[src/rtl/comp_vec_gen.sv]
// comp_vec_gen
// Stimulus source for the 4-bit magnitude comparator and its checker.
// Emits operand pairs A/B with the expected result code S3 over a
// valid/ready handshake. Two modes are available: an exhaustive sweep of
// all 256 pairs, or NUM_VEC pairs drawn from an 8-bit Fibonacci LFSR.
//
// Ports
//   clk        rising-edge clock
//   rst_n      asynchronous active-low reset
//   start      begins a run when seen high in IDLE
//   mode       0 = exhaustive sweep, 1 = LFSR run (captured with start)
//   out_valid  A/B/S3/last carry a vector
//   out_ready  consumer accepts the current vector
//   A, B       operands (A = src[7:4], B = src[3:0])
//   S3         expected result: 01 A>B, 10 B>A, 00 equal
//   last       current vector is the final one of the run
//   busy       run in progress
//   done       one-cycle pulse after the final handshake
module comp_vec_gen #(
    parameter int          NUM_VEC = 16,
    parameter logic [7:0]  SEED    = 8'hA5
) (
    input  logic       clk,
    input  logic       rst_n,
    input  logic       start,
    input  logic       mode,
    output logic       out_valid,
    input  logic       out_ready,
    output logic [3:0] A,
    output logic [3:0] B,
    output logic [1:0] S3,
    output logic       last,
    output logic       busy,
    output logic       done
);

    typedef enum logic [1:0] {IDLE, RUN, DONE} state_t;

    // An all-zero LFSR state would lock up, so a zero seed is remapped.
    localparam logic [7:0] SEED_EFF  = (SEED == 8'h00) ? 8'h01 : SEED;
    localparam logic [8:0] LAST_EXH  = 9'd255;
    localparam logic [8:0] LAST_LFSR = 9'(NUM_VEC - 1);

    state_t      state_q;
    state_t      state_d;
    logic [7:0]  src_q;
    logic [8:0]  cnt_q;
    logic        mode_q;
    logic        run;
    logic        xfer;
    logic        is_last;

    function automatic logic [1:0] cmp_code(input logic [3:0] a, input logic [3:0] b);
        if (a > b)
            return 2'b01;
        else if (b > a)
            return 2'b10;
        else
            return 2'b00;
    endfunction

    function automatic logic [7:0] lfsr_next(input logic [7:0] s);
        return {s[6:0], s[7] ^ s[5] ^ s[4] ^ s[3]};
    endfunction

    assign run     = (state_q == RUN);
    assign xfer    = run && out_ready;
    assign is_last = (cnt_q == (mode_q ? LAST_LFSR : LAST_EXH));

    always_comb begin
        state_d = state_q;
        case (state_q)
            IDLE:    if (start) state_d = RUN;
            RUN:     if (xfer && is_last) state_d = DONE;
            DONE:    state_d = IDLE;
            default: state_d = IDLE;
        endcase
    end

    always_ff @(posedge clk or negedge rst_n) begin
        if (!rst_n) begin
            state_q <= IDLE;
            src_q   <= 8'h00;
            cnt_q   <= 9'd0;
            mode_q  <= 1'b0;
        end else begin
            state_q <= state_d;
            if (state_q == IDLE && start) begin
                mode_q <= mode;
                cnt_q  <= 9'd0;
                src_q  <= mode ? SEED_EFF : 8'h00;
            end else if (xfer) begin
                cnt_q <= cnt_q + 9'd1;
                src_q <= mode_q ? lfsr_next(src_q) : src_q + 8'd1;
            end
        end
    end

    // Operands are forced to zero outside RUN so idle outputs read as reset values.
    assign out_valid = run;
    assign busy      = run;
    assign done      = (state_q == DONE);
    assign A         = run ? src_q[7:4] : 4'h0;
    assign B         = run ? src_q[3:0] : 4'h0;
    assign S3        = cmp_code(A, B);
    assign last      = run && is_last;

endmodule

[config.mk]
export PLATFORM = asap7
export DESIGN_NAME = comp_vec_gen
export DESIGN_NICKNAME = d
export VERILOG_FILES = /design/src/rtl/comp_vec_gen.sv
export SDC_FILE = /design/constraint.sdc
export NUM_CORES = 1
export LEC_CHECK = 0
export ABC_AREA = 1
export ABC_CLOCK_PERIOD_IN_PS = 470
export BUFFER_PORTS_ARGS = -buffer_cell BUFx2_ASAP7_75t_R
export CAP_MARGIN = 25
export CORE_MARGIN = 0.75
export CORE_UTILIZATION = 40
export CORNER = TC
export CTS_CLUSTER_SIZE = 20
export DETAILED_ROUTE_END_ITERATION = 16
export SYNTH_ARGS = -nofsm -noshare
export SYNTH_HDL_FRONTEND = slang
export SYNTH_SLANG_ARGS = --single-unit
[constraint.sdc]
# times in ps, capacitances in fF
create_clock -name clk -period 470 [get_ports clk]
set_clock_uncertainty 15 [all_clocks]
set_input_delay 94 -clock clk [delete_from_list [all_inputs] [get_ports clk]]
set_output_delay 94 -clock clk [all_outputs]
set_load 10 [all_outputs]
==> run_results.csv <==
group,metric,value,unit
layout,area_delta_synth_final,17.0,%
sta,tns,0,ps
floorplan,ios,19,
worst_setup_path,start_kind,"register",
layout,instances_no_fill,272,
power_and_ir_drop,p_sw_frac,0.571,
cts,clkLatencyLatePin,47,ps
route,post-route-drc-count,0,
worst_setup_path,critical_path.max_fanout,10,
worst_setup_path,slowest_stage,"DFFASRHQNx1",
placement,dp_worst_setup_slack,95.5,ps
cts,cts-root-buf,"BUFx2",
cts,cts_sinks,20,
layout,final_nets,224,
placement,gp_congestion,0.538,
worst_setup_path,crit_arrival,323,ps
worst_setup_path,critPathKind,"register to primary output",
synthesis,ys_types,27,
synthesis,synth_area,22.7,um^2
synthesis,synth_ff_type,"DFFASRHQNx1",
synthesis,synth-seq-area-share,0.334,
sta,relSlewSlack,0.723,
route,vias,1519,
power_and_ir_drop,p_per_area,18100,nW/um^2
power_and_ir_drop,intPower,0.000207,W
route,final_antenna_net_count,0,
cts,htree_levels,1,
sta,setup_viol_count_final,0,
layout,drive_above_1_share,0.234,
floorplan,die-area,81.7,um^2
floorplan,coreArea,54.7,um^2
power_and_ir_drop,p_leak,17.1,nW
floorplan,start_util,0.415,
min_path,hp-class,"input pin to async pin",
worst_setup_path,cp.required,361,ps
placement,io_buffers,18,
sta,worstMarginPinSlew,88.6,ps
synthesis,synthArstFlopShare,1.00,
power_and_ir_drop,switchingPower,0.000276,W
cts,cts_tree,"done",
sta,hold_viol,0,
synthesis,synth-seq-cells,20,
cts,cts_hold_buffers,0,
cts,cts_setup_buffers,0,
power_and_ir_drop,p_seq_frac,0.226,
synthesis,synthCells,181,
floorplan,fp.dieH,9.04,um
route,wl_per_cell,1.43,um
route,initialDrtViolationCount,29,
grt,grt_pass1_wl,658,um
layout,diodes,0,
grt,grt_pass1_vias,1479,
layout,final_core_util,0.486,
synthesis,synth.avg_cell_area,0.126,um^2
route,vias_per_cell,5.58,
placement,place_inst,268,
sta,layout_setup_ws,38.2,ps
synthesis,yosysWarnings,1,
sta,period_share,0.919,
worst_setup_path,endpoint_kind,"primary output",
sta,rsz0062_at_grt,"false",
sta,max_freq,2.32,GHz
power_and_ir_drop,pwr-share-clk,0.061,
worst_setup_path,path_cells,"INVx4 > NAND2x2 > NOR2x1 > NAND2x1 > AO21x1 > AOI21x1 > NOR2x2 > BUFx2",
placement,dp_hpwl,304,um
power_and_ir_drop,power_frac_comb,0.713,
cts,max-clock-path-buffers,2,
layout,final_common_cell,"NOR2x1",
grt,overflow,0,
sta,drv_slew,0,
floorplan,fp.dieW,9.04,um
run_status,status,"finished, final reports clean",
worst_setup_path,cp_top_family,"simple AND/OR/NAND/NOR gates",
grt,track_usage,0.0655,
power_and_ir_drop,power,0.000482,W
worst_setup_path,path_buf_inv,2,
grt,grt_max_degree,21,
route,drtPass1Iterations,2,
cts,cts_buffers,3,
cts,cts_resized,0,
floorplan,rows,27,
flow_run,max_cap_viol_count,0,
route,drt_wl_total,389,um
cts,clk_pin_slew,35,ps
power_and_ir_drop,vdd_drop_max,0.00409,V
worst_setup_path,cpPeakStageDelay,88,ps
layout,mostFrequentLayoutCells,"NOR2x1, INVx1, NAND2x1",
sta,period_needed,432,ps
metal layers:
metal  share of wire  up-vias  routed length [um]  GRT usage
M1                 -      627                   -          -
M5             0.023        0                   9     0.0213
M7                 0        -                   0          0
M2              0.42      844                 164      0.158
M4             0.046       13                  18     0.0125
M6                 0        0                   0          0
M3              0.50       35                 196      0.127
layout make-up:
type / instances / area, um^2
Fill cell: 299 / 28.1
Multi-Input combinational cell: 128 / 13.4
Clock buffer: 4 / 0.394
Timing Repair Buffer: 21 / 1.57
Sequential cell: 20 / 7.58
Tie cell: 20 / 0.875
Tap cell: 54 / 1.57
Inverter: 25 / 1.15
power by group through the flow:
stage               Clock [W]  Combinational, W  Sequential, W
finish              0.0000295          0.000344       0.000109
global route        0.0000316          0.000360       0.000111
detailed placement          0          0.000346       0.000111
CTS                 0.0000302          0.000346       0.000109
global placement            0          0.000345       0.000111
floorplan                   0          0.000313      0.0000984
worst reg2reg max path, stage delays in order (launching register included):
cell         delay, ps
DFFASRHQNx1         86
INVx1               27
NOR2x2              24
NAND2x2             33
NAND2x2             34
NAND2x1             35
NOR2x1              19
AOI22x1             16
synthesized netlist by cell type, drive strengths merged (2+ instances only):
cell type	number	area share
NOR2	33	0.13
INV	25	0.051
NAND2	25	0.10
DFFASRHQN	20	0.33
OAI21	11	0.056
AOI21	10	0.051
AO21	9	0.035
AND2	7	0.027
AND3	7	0.027
BUF	7	0.022
NAND3	6	0.042
OA21	5	0.022
NOR3	3	0.021
XOR2	3	0.021
OR3	2	0.0077
registers in the layout, summed over array words and instances, names as in the netlist:
| name | flops |
|---|---|
| cnt_q | 9 |
| src_q | 8 |
| state_q | 2 |
| mode_q | 1 |
worst paths after layout:
kind | start | to | slack, ps | cells past startpoint
max | state_q[0]$_DFFE_PN0P_ | S3[0] | 38 | 8
min | rst_n | cnt_q[6]$_DFFE_PN0P_ | 36 | 1
max reg2reg | state_q[1]$_DFFE_PN0P_ | src_q[2]$_DFFE_PN0P_ | 162 | 7
min reg2reg | cnt_q[2]$_DFFE_PN0P_ | cnt_q[2]$_DFFE_PN0P_ | 55 | 1
max in group asynchronous | rst_n | src_q[7]$_DFFE_PN0P_ | 379 | 1
min in group clk | mode | mode_q$_DFFE_PN0P_ | 53 | 3
metrics by stage:
stage | hold WS, ps | area [um^2]
4_1_cts | 36.1 | 26.6
2_1_floorplan | 52.6 | 23.6
3_3_place_gp | 56.8 | 26.2
6_report | 36.1 | 26.6
5_1_grt | 36.1 | 26.6
3_5_place_dp | 55.7 | 26.2
cells by family after synthesis:
| family | after synthesis | share of synthesized area |
|---|---|---|
| AND/OR/NAND/NOR | 84 | 0.368 |
| flip-flops | 20 | 0.334 |
| other | 1 | 0.00192 |
| XOR/XNOR | 4 | 0.0282 |
| AO/OA/AOI/OAI | 40 | 0.196 |
| buffers and inverters | 32 | 0.0731 |
Power figures use the tool's default switching activity.
